`src/rtl/pl_hazard_ctrl.sv`:
```
// Pipeline hazard and exception controller for the 5-stage MIPS pipeline.
// Tracks the destinations of the instructions in EX and MEM, stalls ID on
// read-after-write hazards, flushes IF/ID on taken branches and jumps, and
// runs a drain-then-halt sequence when ID holds an undefined instruction.
module pl_hazard_ctrl #(
    parameter int FORWARDING   = 1,
    parameter int DRAIN_CYCLES = 3,
    parameter int CNT_W        = 16
) (
    input  logic             clk,
    input  logic             reset,
    input  logic [31:0]      id_pc,
    input  logic [4:0]       id_rs,
    input  logic [4:0]       id_rt,
    input  logic             id_uses_rs,
    input  logic             id_uses_rt,
    input  logic [4:0]       id_dst,
    input  logic             id_reg_write,
    input  logic             id_mem_read,
    input  logic             id_jump,
    input  logic             id_undefined_instr,
    input  logic             ex_branch_taken,
    output logic             id_nop,
    output logic             pc_write,
    output logic             ifid_write,
    output logic             ifid_flush,
    output logic             halted,
    output logic [31:0]      epc,
    output logic [CNT_W-1:0] stall_count
);

    // The drain counter holds DRAIN_CYCLES-1 down to 0.
    localparam int DW = (DRAIN_CYCLES > 2) ? $clog2(DRAIN_CYCLES) : 1;
    localparam logic [DW-1:0] DRAIN_INIT = DW'(DRAIN_CYCLES - 1);
    localparam bit FWD = (FORWARDING != 0);

    typedef enum logic [1:0] {
        RUN    = 2'd0,
        DRAIN  = 2'd1,
        HALTED = 2'd2
    } state_t;

    state_t          state;
    logic [DW-1:0]   drain_cnt;

    logic [4:0]      ex_dst;
    logic            ex_wr;
    logic            ex_mr;
    logic [4:0]      mem_dst;
    logic            mem_wr;

    logic            ex_src;
    logic            mem_src;
    logic            reads_rs;
    logic            reads_rt;
    logic            haz;
    logic            take_trap;
    logic            take_stall;

    // Hazard detection: with forwarding only a load in EX can stall; without
    // it any pending register write in EX or MEM blocks the reader. Register 0
    // is excluded on the reader side so it never matches.
    always_comb begin
        ex_src   = ex_wr & (ex_mr | ~FWD);
        mem_src  = mem_wr & ~FWD;
        reads_rs = id_uses_rs & (id_rs != 5'd0);
        reads_rt = id_uses_rt & (id_rt != 5'd0);
        haz = (reads_rs & ((ex_src & (id_rs == ex_dst)) | (mem_src & (id_rs == mem_dst))))
            | (reads_rt & ((ex_src & (id_rt == ex_dst)) | (mem_src & (id_rt == mem_dst))));
    end

    // Pipeline control outputs; a taken branch in EX outranks anything in ID
    // because the ID instruction is on the wrong path.
    always_comb begin
        id_nop     = 1'b0;
        pc_write   = 1'b1;
        ifid_write = 1'b1;
        ifid_flush = 1'b0;
        halted     = 1'b0;
        take_trap  = 1'b0;
        take_stall = 1'b0;
        case (state)
            RUN: begin
                if (ex_branch_taken) begin
                    ifid_flush = 1'b1;
                    id_nop     = 1'b1;
                end else if (id_undefined_instr) begin
                    take_trap  = 1'b1;
                    id_nop     = 1'b1;
                    pc_write   = 1'b0;
                    ifid_write = 1'b0;
                end else if (haz) begin
                    take_stall = 1'b1;
                    id_nop     = 1'b1;
                    pc_write   = 1'b0;
                    ifid_write = 1'b0;
                end else if (id_jump) begin
                    ifid_flush = 1'b1;
                end
            end
            DRAIN: begin
                id_nop     = 1'b1;
                pc_write   = 1'b0;
                ifid_write = 1'b0;
            end
            HALTED: begin
                halted     = 1'b1;
                id_nop     = 1'b1;
                pc_write   = 1'b0;
                ifid_write = 1'b0;
            end
            default: begin
                id_nop     = 1'b1;
                pc_write   = 1'b0;
                ifid_write = 1'b0;
            end
        endcase
    end

    // Shadow of the EX and MEM stage destinations; a bubble clears the EX copy.
    always_ff @(posedge clk) begin
        if (reset) begin
            ex_dst  <= 5'd0;
            ex_wr   <= 1'b0;
            ex_mr   <= 1'b0;
            mem_dst <= 5'd0;
            mem_wr  <= 1'b0;
        end else begin
            ex_dst  <= id_nop ? 5'd0 : id_dst;
            ex_wr   <= id_nop ? 1'b0 : id_reg_write;
            ex_mr   <= id_nop ? 1'b0 : id_mem_read;
            mem_dst <= ex_dst;
            mem_wr  <= ex_wr;
        end
    end

    // Trap sequencing, exception PC capture and saturating stall counter.
    always_ff @(posedge clk) begin
        if (reset) begin
            state       <= RUN;
            drain_cnt   <= '0;
            epc         <= 32'd0;
            stall_count <= '0;
        end else begin
            case (state)
                RUN: begin
                    if (take_trap) begin
                        epc       <= id_pc;
                        drain_cnt <= DRAIN_INIT;
                        state     <= DRAIN;
                    end else if (take_stall && (stall_count != '1)) begin
                        stall_count <= stall_count + 1'b1;
                    end
                end
                DRAIN: begin
                    if (drain_cnt == '0) begin
                        state <= HALTED;
                    end else begin
                        drain_cnt <= drain_cnt - 1'b1;
                    end
                end
                HALTED: begin
                    state <= HALTED;
                end
                default: begin
                    state <= RUN;
                end
            endcase
        end
    end

endmodule

```
`config.mk`:
```
export PLATFORM = asap7
export DESIGN_NAME = pl_hazard_ctrl
export DESIGN_NICKNAME = d
export VERILOG_FILES = /design/src/rtl/pl_hazard_ctrl.sv
export SDC_FILE = /design/constraint.sdc
export NUM_CORES = 1
export LEC_CHECK = 0
export ABC_AREA = 0
export BUFFER_PORTS_ARGS = -buffer_cell BUFx3_ASAP7_75t_R
export CAP_MARGIN = 15
export CORE_ASPECT_RATIO = 0.6
export CORE_MARGIN = 1
export CORE_UTILIZATION = 56
export CORNER = WC
export CTS_CLUSTER_SIZE = 28
export DETAILED_ROUTE_END_ITERATION = 8
export GPL_TIMING_DRIVEN = 1
export PLACE_DENSITY_LB_ADDON = 0.12
export SKIP_LAST_GASP = 1
export SLEW_MARGIN = 30
export SYNTH_ARGS = -nofsm -noshare
export SYNTH_HDL_FRONTEND = slang
export SYNTH_SLANG_ARGS = --single-unit
export TNS_END_PERCENT = 100
```
`constraint.sdc`:
```
# times in ps, capacitances in fF
create_clock -name clk -period 1290 [get_ports clk]
set_input_delay 0 -clock clk [delete_from_list [all_inputs] [get_ports clk]]
set_output_delay 0 -clock clk [all_outputs]
set_load 0.5 [all_outputs]
```
======== Word level (Yosys, flattened, before mapping) ========
Cells that the tools add are included.
storage, ports and cells
  register bits ........................... 59
  output and inout port bits .............. 53
operators by class
  add/subtract/negate cells ............... 2
  equality and inequality tests ........... 8
  mux-type cells .......................... 26
  bitwise logic cells ..................... 9
  reductions and logical operators ........ 11
operators by type and width
  operator                 number
  $mux W1                  20
  $add A16 B1 Y16 const B  1
  $ne A16 B16 Y1 const B   1
  $eq A5 B5 Y1             2
  $reduce_bool A5 Y1       2
  $mux W2                  4
  $and A1 B1 Y1            7
  $ne A2 B2 Y1 const B     3
  $pmux W2 S3              1
  $reduce_and A3 Y1        2
  $logic_not A2 Y1         2
  $pmux W2 S2              1
  $reduce_and A2 Y1        2
  $eq A2 B1 Y1 const B     1
  $eq A2 B2 Y1 const B     1
  $reduce_bool A2 Y1       1
  $reduce_or A2 Y1         1
  $sub A2 B1 Y2 const B    1
  $logic_and A1 B1 Y1      1
  $not A1 Y1               1
  $or A1 B1 Y1             1

======== Longest topological paths before layout ========
Gate-level depths: netlist of run 1.
  word-level depth ........................ 10
  depth in mapped cells ................... 8

======== Worst setup path before layout of run 1 ========
OpenSTA, ideal clock, no wires.
  path type ............................... reg-to-reg
  start point ............................. register stall_count[4]
  end point ............................... register stall_count[5]
  arrival ................................. 472.3 ps
  required time ........................... 1282.1 ps
  slack ................................... 809.7 ps
  stages on the path, launching flop included .. 9
  buffers on the path ..................... 2
  clock period less this slack ............ 480.3 ps
  path through ............................ DFFHQNx1 > OR5x2 > OR4x1 > OA21x2 > OA21x2 > BUFx12f > AO21x1 > OA211x2 > BUFx6f
on the way
  word-level cells in the longest chain between the ends .. 3
  elaborated cells on any way between the ends .. 4
  classes of those cells .................. add/sub (1); eq/ne (1); reduce/logical (2)
RTL lines
  item                                                                     RTL line  text
  from (decl)                                                              29        output logic [CNT_W-1:0] stall_count
  from (signal assigned)                                                   152       stall_count <= stall_count + 1'b1;
  parallel branches: the longest is 3 deep, another holds $add A16 B1 Y16  --
Parallel ways; which one is timed is not known.
A chain may end at the register's enable or synchronous reset.

======== Worst setup path after layout of run 1 ========
  start point ............................. register ex_dst[2]
  end point ............................... output ifid_write
on the way
  word-level cells in the longest chain between the ends .. 8
  elaborated cells on any way between the ends .. 11
  classes of those cells .................. eq/ne (2); mux (4); bitwise (5)
RTL lines
  item                                                   RTL line  text
  from (decl)                                            46        logic [4:0] ex_dst;
  from (signal assigned)                                 129       ex_dst <= id_nop ? 5'd0 : id_dst;
  $eq A5 B5 Y1, on equally long branches                 68, 69
  $and A1 B1 Y1, on equally long branches (2 in series)  68, 69
  $or A1 B1 Y1 *                                         69        | (reads_rt & ((ex_src & (id_rt == ex_dst)) | (mem_src & (id_rt == mem_dst))));
  $mux W1 *                                              92        end else if (haz) begin
  $mux W1 *                                              87        end else if (id_undefined_instr) begin
  $mux W1 *                                              84        if (ex_branch_taken) begin
  $mux W1 *                                              82        case (state)
  to (decl)                                              25        output logic ifid_write,
Mark *: on every way between the ends. The rest lies on a longest branch, timed or not.

==> results of run 1 <==
-- stage by stage --
| step | cell area, sq um | instances | hold slack (ps) | total power [mW] | setup slack [ps] |
|---|---|---|---|---|---|
| 3_3_place_gp | 48.6 | 441 | 30.1 | 0.0638 | 774 |
| 4_1_cts | 57.2 | 549 | 1.31 | 0.0993 | 772 |
| 5_1_grt | 57.6 | 552 | 1.83 | 0.102 | 756 |
| 6_report | 57.6 | 552 | 8.93 | 0.0994 | 775 |
| 3_5_place_dp | 49.0 | 444 | 30.5 | 0.0638 | 786 |
| 2_1_floorplan | 42.6 | 344 | 11.0 | 0.0589 | 810 |
-- synth_stat cells --
cell	count	area, sq um
DFFHQNx1	59	17.2
INVx1	56	2.45
BUFx2	54	3.94
OA211x2	41	4.78
NAND2x1	38	3.32
AND2x2	9	0.787
AND3x1	9	0.787
OAI21x1	8	0.933
OR3x1	8	0.700
OR4x1	7	0.714
XOR2x2	7	1.12
AO21x1	6	0.525
NOR2x1	6	0.525
OA21x2	6	0.612
AND4x2	3	0.350
AND5x1	3	0.350
AOI21x1	3	0.350
BUFx6f	3	0.437
OR4x2	3	0.350
AOI221x1	2	0.408
OR5x1	2	0.233
OR5x2	2	0.262
AO221x1	1	0.146
AO31x2	1	0.233
AO32x1	1	0.117
AOI211x1	1	0.175
BUFx12f	1	0.262
BUFx4f	1	0.117
BUFx5	1	0.117
NOR3x1	1	0.160
OR2x2	1	0.0875
-- worst register-to-register path: cells and delay by family (launching register included) --
family                 cells  stage delay [ps]
flip-flops                 1               99
XOR/XNOR                   1               59
buffers and inverters      3              120
AND/OR/NAND/NOR            5              228
-- state kept, by name, summed over array words and instances, names as in the netlist --
signal / flops
stall_count: 16
state: 2
epc: 32
ex_wr: 1
ex_mr: 1
ex_dst: 5
drain_cnt: 2
-- area by class of cell --
class | count | area, sq um
clock buffer | 16 | 1.78
fill | 340 | 14.8
inverter | 56 | 2.46
multi-input combinational | 169 | 18.0
sequential | 59 | 17.2
tap | 48 | 1.40
timing repair buffer | 204 | 16.7
-- worst max path at each step --
stage	endpoint	slack (ps)	cells past startpoint
after floorplan	stall_count[5]	810	8
after global placement	ifid_write	774	7
after detailed placement	stall_count[2]	786	9
after CTS	ifid_write	772	7
after global routing	ifid_write	756	7
final	ifid_write	775	7
-- metal layers --
metal  routed length (um)  vias to the layer above  part of all wire (%)  GRT usage [%]
M1                      -                     1415                     -              -
M2                    347                     1710                    38           20.8
M3                    396                      225                    44           17.3
M4                    102                       78                    11           5.07
M5                     62                        0                   6.8           5.26
M6                      0                        0                     0              0
M7                      0                        -                     0              0
-- cell families (layout without fill, tap and decap cells) --
logic type      Yosys count  in the layout  share of synthesized area [%]
compound gates           70             70                           19.5
xor+xnor                  7              7                           2.64
buf+inv                 116            276                           17.2
flops                    59             59                           40.4
simple gates             92             92                           20.3
-- power groups by stage --
stage                     logic [mW]  registers (mW)  clock network [mW]
after global placement        0.0151          0.0486                   0
after CTS                     0.0187          0.0471              0.0335
final                         0.0191          0.0471              0.0332
after floorplan               0.0105          0.0484                   0
after detailed placement      0.0152          0.0486                   0
after global routing          0.0199          0.0472              0.0348
-- cells in the final DEF (no fill, tap or decap) --
cell and instances:
NOR3x1 1, BUFx3 110, BUFx4f 2, OR4x2 3, INVx2 1, AOI21x1 3, OA211x2 41, DFFHQNx1 59
NAND2x1 38, OAI21x1 8, BUFx4 10, AND2x2 9, AO221x1 1, OR5x1 2, OR5x2 2, AO32x1 1
XOR2x2 7, AND3x1 9, AO21x1 6, BUFx10 2, AO31x2 1, BUFx6f 3, OR4x1 7, INVx1 55
AND4x2 3, NOR2x1 6, AOI221x1 2, OA21x2 6, OR3x1 8, BUFx2 93, OR2x2 1, AND5x1 3
AOI211x1 1
-- what timing repair did --
item | CTS | global route
hold buffers | 89 | 1
endpoints found under the hold margin | 44 | 2
gates resized for setup | 0 | 0
==> impl_metrics.yaml, run 1 <==
setup_path:
  crit_type: "flop to output port"
  setup.worst_path.start: "ex_dst[2]"
  reg2reg_from: "ex_dst[2]"
  rr_worst_depth: 9
  slowest_delay_ps: 99
  worstSetupEndpointType: "output port"
  path_delay_family: "simple AND/OR/NAND/NOR gates"
  path_cells: "XOR2x2, AND4x2, AND5x1, NOR2x1, AND2x2, OA211x2, BUFx3"
  start_kind: "flop"
  rrSetupSlack_ps: 779
  arrival_ps: 515
  crit_required_ps: 1290
  cp_num_buf_inv: 1
  rr_endpoint: "stall_count[2]"
  critPathMaxFanout: 3
  crit_slowest_cell: "DFFHQNx1"
synthesis:
  syn_inst: 344
  synth.distinct_cells: 31
  yosysSeqAreaShare_pct: 40.4
  syn_nets: 400
  avgSynthCellArea_sq_um: 0.124
  synth_seq_cells: 59
  syn_area_sq_um: 42.6
  yosysWarnings: 1
final_layout:
  drive_gt1_share_pct: 58.3
  n_antenna_cell: 0
  final_util_pct: 79.5
  nNetsFinal: 555
  area_growth_pct: 35.4
status:
  outcome: "finished clean"
power:
  power_frac_seq_pct: 47.4
  powerDensity_nw_per_um2: 1730
  p_sw_mw: 0.0224
  sw_frac_of_total_pct: 22.5
  power_frac_comb_pct: 19.2
  ir_drop_mv: 0.880
  p_leak_nw: 800
  internal-power_mw: 0.0762
  power.clock.fraction_pct: 33.4
floorplanning:
  core.rowCount: 24
  die_x_um: 13.3
  num_io_pins: 109
  coreArea_sq_um: 72.4
  fp.dieArea_sq_um: 116
  die_y_um: 8.75
  initial_core_util_pct: 58.8
hold_path:
  hold_depth: 4
  hold_end: "epc[2]"
  worstHoldStart: "id_pc[2]"
  hold_class: "input pin to flop"
drt:
  postRouteWirelength_um: 909
  drt-pass1-iter-count: 3
  drc_errors: 0
  ant_nets: 0
  vias_per_cell: 6.21
  vias: 3428
  avgRoutedWirePerCell_um: 1.65
  drt_iter0_drc: 77
clocking:
  cts_root_buf: "BUFx4"
  clk_pin_slew_worst_paths_ps: 30
  cts_setup_buffers: 0
  cts_made_buffers: 9
  htreeDepth: 3
  cts_tree: "built"
  clk_latency_ps: 89
  cts_sinks: 59
  clockBufferDepth: 2
sta:
  finalCritPeriodShare_pct: 39.9
  skew_ps: 5.81
  drv_slew: 0
  fmax_ghz: 1.94
  fin_tns_setup_ps: 0
  worst_pin_slew_ps: 213
  layout_min_cycle_time_ps: 515
  max-slew-margin-rel_pct: 33.4
  setup_viol: 0
  report.final.hold_viol_count: 0
  rsz0062_at_grt: "false"
global_route:
  gr-usage-all-layers_pct: 9.80
  grt_pass1_vias: 3339
  grt_pass1_wl_um: 1460
  grt_max_degree: 63
  grt.overflow.total: 0
place:
  gp_congestion: 0.521
  place.port_buffers: 108
  dp_hpwl_um: 616
flow_run:
  maxCapViolCount: 0
Power figures use the tool's default switching activity.
==> run 2, diff against run 1 <==
--- a/config.mk
+++ b/config.mk
@@ -10,7 +10,7 @@
 export CAP_MARGIN = 15
 export CORE_ASPECT_RATIO = 0.6
 export CORE_MARGIN = 1
-export CORE_UTILIZATION = 56
+export CORE_UTILIZATION = 52
 export CORNER = WC
 export CTS_CLUSTER_SIZE = 28
 export DETAILED_ROUTE_END_ITERATION = 8
==> constraint.sdc (replaced) <==
# times in ps, capacitances in fF
create_clock -name clk -period 525 [get_ports clk]
set_input_delay 0 -clock clk [delete_from_list [all_inputs] [get_ports clk]]
set_output_delay 0 -clock clk [all_outputs]
set_load 0.5 [all_outputs]
==> run 2 against run 1 <==
Effect of this change:
- worst setup slack lost 760 ps
- power rose by 140%
- core utilization fell by 6.3 points
- highest routed layer unchanged
==> impl_metrics.yaml, run 2 (synthesized netlist as in run 1, its figures left out) <==
drt:
  drt-pass1-iter-count: 3
  ant_nets: 0
  postRouteWirelength_um: 885
  drt_iter0_drc: 53
  avgRoutedWirePerCell_um: 1.60
  m3RoutedLength_um: 380
  vias: 3501
  m4_length_um: 109
  drc_errors: 0
  vias_per_cell: 6.32
  wl_m2_um: 336
global_route:
  grt_pass1_vias: 3421
  grt.overflow.total: 0
  gr-usage-all-layers_pct: 9.15
  grt_pass1_wl_um: 1430
  grt_max_degree: 68
sta:
  skew_ps: 5.34
  setup_viol: 0
  finalCritPeriodShare_pct: 96.6
  worst_pin_slew_ps: 163
  report.final.hold_viol_count: 0
  layout_min_cycle_time_ps: 507
  fmax_ghz: 1.97
  max-slew-margin-rel_pct: 48.9
  fin_tns_setup_ps: 0
  rsz0062_at_grt: "false"
  fin_ws_ps: 17.7
  drv_slew: 0
setup_path:
  arrival_ps: 507
  crit_type: "flop to output port"
  crit_required_ps: 525
  crit_slowest_cell: "DFFHQNx1"
  rrSetupSlack_ps: 34
  slowest_delay_ps: 98
  start_kind: "flop"
  path_cells: "XOR2x2, AND4x2, AND5x1, NOR2x2, AND2x2, OA211x2, BUFx3"
  critPathMaxFanout: 3
  worstSetupEndpointType: "output port"
floorplanning:
  fp.dieArea_sq_um: 123
  initial_core_util_pct: 54.3
  die_x_um: 13.7
  die_y_um: 9.01
  core.rowCount: 25
  num_io_pins: 109
  coreArea_sq_um: 78.4
final_layout:
  largest_reg_flops: 32
  drive_gt1_share_pct: 58.5
  nNetsFinal: 555
  area_growth_pct: 34.8
  final_common_cell: "BUFx3"
  n_antenna_cell: 0
  largest-register: "epc"
  nFillCells: 402
  largestRegisters: "epc x32, stall_count x16, ex_dst x5"
  final_cell_mix: "109 x BUFx3, 98 x BUFx2, 59 x DFFHQNx1"
place:
  place.port_buffers: 108
  dp_hpwl_um: 587
  gp_congestion: 0.533
  place_ws_ps: 35.9
status:
  outcome: "finished clean"
clocking:
  cts_made_buffers: 9
  cts_root_buf: "BUFx4"
  clk_latency_ps: 88
  clk_pin_slew_worst_paths_ps: 30
  htreeDepth: 3
  cts_sinks: 59
  cts_tree: "built"
  clockBufferDepth: 2
power:
  p_leak_nw: 792
  powerDensity_nw_per_um2: 4110
  ir_drop_mv: 1.23
hold_path:
  hold_class: "input pin to flop"
flow_run:
  maxCapViolCount: 0
-- run 2: changes by cell type in the layout (fill, tap and decap cells not counted) --
cell and change:
NOR2x2 +1, BUFx4f -1, BUFx6f -2, BUFx2 +5, BUFx4 -1, NOR2x1 -1
BUFx10 -1, INVx3 +1, BUFx3 -1
-- run 2: path summary, 6_finish.rpt --
kind / from / to / cells after the start
setup / recovery: ex_dst[2] / pc_write / 7
hold reg to reg: stall_count[14] / stall_count[14] / 1
setup reg to reg: ex_dst[2] / stall_count[2] / 8
hold / removal: id_pc[24] / epc[24] / 4
-- run 2: routing by layer --
metal  global-route usage (%)  part of all wire, %
M2                       19.0                   38
M3                       16.4                   43
M4                       5.79                   12
M5                       4.03                  6.6
M6                          0                    0
M7                          0                    0
-- run 2: timing repair --
item	CTS	global route
endpoints found under the setup margin	3	0
hold endpoints to repair	45	0
hold buffers	89	0
setup buffers	2	0
resized for setup	1	0
-- run 2: cell type report --
| cell class | count | area, sq um | share of cell area (%) |
|---|---|---|---|
| clock inverters | 1 | 0.0729 | 0.127 |
| repair buffers | 204 | 16.5 | 28.8 |
| well taps | 50 | 1.46 | 2.54 |
| inverters | 56 | 2.46 | 4.30 |
| flip-flops and latches | 59 | 17.2 | 30.0 |
| clock buffers | 15 | 1.53 | 2.67 |
| multi-input cells | 169 | 18.1 | 31.5 |
-- run 2: critical path, delay by kind of cell, from the launching register on --
kind	cells	cell delay, ps
buffers and inverters	1	30
DFF	1	98
AOI/OAI and AO/OA	1	52
and+or+nand+nor	4	180
xor gates and xnor gates	1	58
-- run 2: power by group --
| part | switching [mW] | total [mW] | internal, mW |
|---|---|---|---|
| Combinational | 0.0157 | 0.0455 | 0.0292 |
| Sequential | 0.00371 | 0.115 | 0.111 |
| Clock | 0.0356 | 0.0749 | 0.0393 |
| Total | 0.0550 | 0.236 | 0.180 |
-- run 2: through the flow --
stage | total power [mW] | cell area (sq um) | utilization, % | std cells | hold WS (ps)
CTS | 0.237 | 57.4 | 73.2 | 554 | 6.86
global placement | 0.156 | 49.1 | 62.6 | 447 | 31.6
detailed placement | 0.156 | 49.1 | 62.6 | 447 | 30.3
floorplan | 0.144 | 42.6 | - | 344 | 11.0
finish | 0.236 | 57.4 | 73.2 | 554 | 9.91
global route | 0.243 | 57.4 | 73.2 | 554 | 3.32
==> run 3, diff against run 2 <==
--- a/config.mk
+++ b/config.mk
@@ -5,16 +5,15 @@
 export SDC_FILE = /design/constraint.sdc
 export NUM_CORES = 1
 export LEC_CHECK = 0
-export ABC_AREA = 0
+export ABC_AREA = 1
 export BUFFER_PORTS_ARGS = -buffer_cell BUFx3_ASAP7_75t_R
 export CAP_MARGIN = 15
 export CORE_ASPECT_RATIO = 0.6
 export CORE_MARGIN = 1
-export CORE_UTILIZATION = 52
+export CORE_UTILIZATION = 53
 export CORNER = WC
 export CTS_CLUSTER_SIZE = 28
 export DETAILED_ROUTE_END_ITERATION = 8
-export GPL_TIMING_DRIVEN = 1
 export PLACE_DENSITY_LB_ADDON = 0.12
 export SKIP_LAST_GASP = 1
 export SLEW_MARGIN = 30
==> run 3 against run 2 <==
Effect of this change:
- design area rose by 11%
- synthesized cell count rose by 0.58%
- non-clock buffer count rose by 1
==> impl_metrics.yaml, run 3 <==
power:
  sw_frac_of_total_pct: 23.4
  power_frac_comb_pct: 19.5
  powerDensity_nw_per_um2: 3970
  p_leak_nw: 885
  internal-power_mw: 0.193
  p_sw_mw: 0.0590
  ir_drop_mv: 1.59
  power_frac_seq_pct: 45.0
  power.clock.fraction_pct: 35.5
sta:
  whs_ps: 3.06
  setup_viol: 0
  worst_pin_slew_ps: 182
  rsz0062_at_grt: "false"
  finalCritPeriodShare_pct: 89.9
  fmax_ghz: 2.12
  fin_tns_setup_ps: 0
  layout_min_cycle_time_ps: 472
  skew_ps: 5.36
  max-slew-margin-rel_pct: 43.0
  report.final.hold_viol_count: 0
  drv_slew: 0
floorplanning:
  die_y_um: 9.17
  num_io_pins: 109
  core.rowCount: 26
  fp.dieArea_sq_um: 128
  initial_core_util_pct: 54.4
  coreArea_sq_um: 83.4
  die_x_um: 13.9
final_layout:
  area_growth_pct: 40.3
  n_antenna_cell: 0
  final_common_cell: "BUFx3"
  largestRegisters: "epc x32, stall_count x16, ex_dst x5"
  drive_gt1_share_pct: 61.6
  final_cell_mix: "110 x BUFx3, 94 x BUFx2, 66 x OA21x2"
  nNetsFinal: 601
  largest_reg_flops: 32
  largest-register: "epc"
synthesis:
  synthArstFlopShare_pct: 0
  yosysSeqAreaShare_pct: 37.9
  synth_flop_cell: "DFFHQNx1"
  synth_top_cell_by_area: "DFFHQNx1"
  netlist.area_leader.share_pct: 37.9
  syn_area_sq_um: 45.4
  syn_nets: 402
  synth_seq_cells: 59
  synth.distinct_cells: 26
  synthTopCellsByCount: "66 x OA21x2, 59 x DFFHQNx1, 51 x INVx1, 27 x NOR2x1, 26 x NAND2x1"
  avgSynthCellArea_sq_um: 0.131
  synth.most_common_cell: "OA21x2"
  yosysWarnings: 1
  syn_inst: 346
  synth_area_leaders: "DFFHQNx1 38%, OA21x2 15%, XOR2x2 5.7%"
drt:
  ant_nets: 0
  drt_iter0_drc: 56
  postRouteWirelength_um: 996
  vias: 3664
  drc_errors: 0
  avgRoutedWirePerCell_um: 1.66
  drt-pass1-iter-count: 2
  vias_per_cell: 6.10
global_route:
  grt_max_degree: 34
  grt_pass1_wl_um: 1640
  grt.overflow.total: 0
  gr-usage-all-layers_pct: 10.1
  grt_pass1_vias: 3613
flow_run:
  maxCapViolCount: 0
setup_path:
  path_cells: "NOR3x2, NAND3x2, NOR3x1, AND2x4, NOR2x2, BUFx6f, NAND2x1, AOI21x1"
  path_delay_family: "simple AND/OR/NAND/NOR gates"
  rr_worst_depth: 8
  crit_slowest_cell: "DFFHQNx1"
  crit_type: "flop to flop"
  rr_endpoint: "stall_count[4]"
  slowest_delay_ps: 122
  arrival_ps: 535
  critPathMaxFanout: 7
  cp_num_buf_inv: 1
  reg2reg_from: "stall_count[0]"
  rrSetupSlack_ps: 53
  crit_required_ps: 588
  worstSetupEndpointType: "flop"
  start_kind: "flop"
hold_path:
  worstHoldStart: "id_undefined_instr"
  hold_end: "epc[11]"
  hold_depth: 4
  hold_class: "input pin to flop"
place:
  gp_congestion: 0.549
  dp_hpwl_um: 684
  place.port_buffers: 108
clocking:
  cts_root_buf: "BUFx4"
  htreeDepth: 3
  cts_sinks: 59
  cts_made_buffers: 9
  clk_latency_ps: 89
  clk_pin_slew_worst_paths_ps: 31
  cts_tree: "built"
  clockBufferDepth: 2
status:
  outcome: "finished clean"
==> run 3: timing repair <==
item | CTS | global route
resized for setup | 0 | 0
hold endpoints to repair | 56 | 0
hold buffers | 90 | 0
setup buffers | 0 | 0
==> run 3: cell type report <==
cell class | count | area (sq um)
inverters | 56 | 2.54
flip-flops and latches | 59 | 17.2
fillers | 402 | 19.7
clock inverters | 2 | 0.175
multi-input cells | 214 | 23.8
repair buffers | 205 | 16.7
well taps | 52 | 1.52
clock buffers | 13 | 1.75
==> run 3: worst max path at each step <==
stage	slack [ps]	cells past startpoint	end	from
3_5_place_dp	58	8	stall_count[0]	stall_count[0]
5_1_grt	34	8	stall_count[1]	stall_count[0]
4_1_cts	52	8	stall_count[4]	stall_count[0]
2_1_floorplan	84	8	stall_count[5]	stall_count[0]
6_report	53	8	stall_count[4]	stall_count[0]
3_3_place_gp	69	8	stall_count[0]	stall_count[0]
==> run 3: layer usage <==
metal	wire length [um]	share of wire, %	global-route usage [%]
M7	0	0	0
M5	45	4.5	3.32
M2	394	40	22.2
M3	424	43	17.3
M6	0	0	0
M4	131	13	6.86
==> run 3: power groups by stage <==
stage	combinational [mW]	clock [mW]	sequential (mW)
2_1_floorplan	0.0230	0	0.117
3_3_place_gp	0.0397	0	0.117
3_5_place_dp	0.0399	0	0.117
4_1_cts	0.0488	0.0907	0.114
5_1_grt	0.0516	0.0937	0.114
6_report	0.0491	0.0897	0.114
==> run 3: logic make-up (layout without fill, tap and decap cells) <==
group,count (synthesis),count (layout),share of synthesized area (%)
XOR/XNOR,18,18,6.43
buffers and inverters,73,276,9.64
AO/OA/AOI/OAI,106,106,25.1
AND/OR/NAND/NOR,90,90,20.9
flip-flops,59,59,37.9
==> run 3: stage by stage <==
stage          setup WS (ps)  power (mW)  std cells  utilization (%)  cell area [sq um]
4_1_cts                 51.8       0.253        601             76.3               63.7
5_1_grt                 34.0       0.259        601             76.3               63.7
3_3_place_gp            69.0       0.157        496             66.2               55.2
3_5_place_dp            58.1       0.157        496             66.2               55.2
2_1_floorplan           83.7       0.140        346                -               45.4
6_report                53.1       0.252        601             76.3               63.7
==> run 3: worst register-to-register path, stage by stage, from the launching register on <==
cell      delay [ps]
DFFHQNx1         122
NOR3x2            53
NAND3x2           41
NOR3x1            49
AND2x4            46
NOR2x2            45
BUFx6f            52
NAND2x1           20
AOI21x1           18
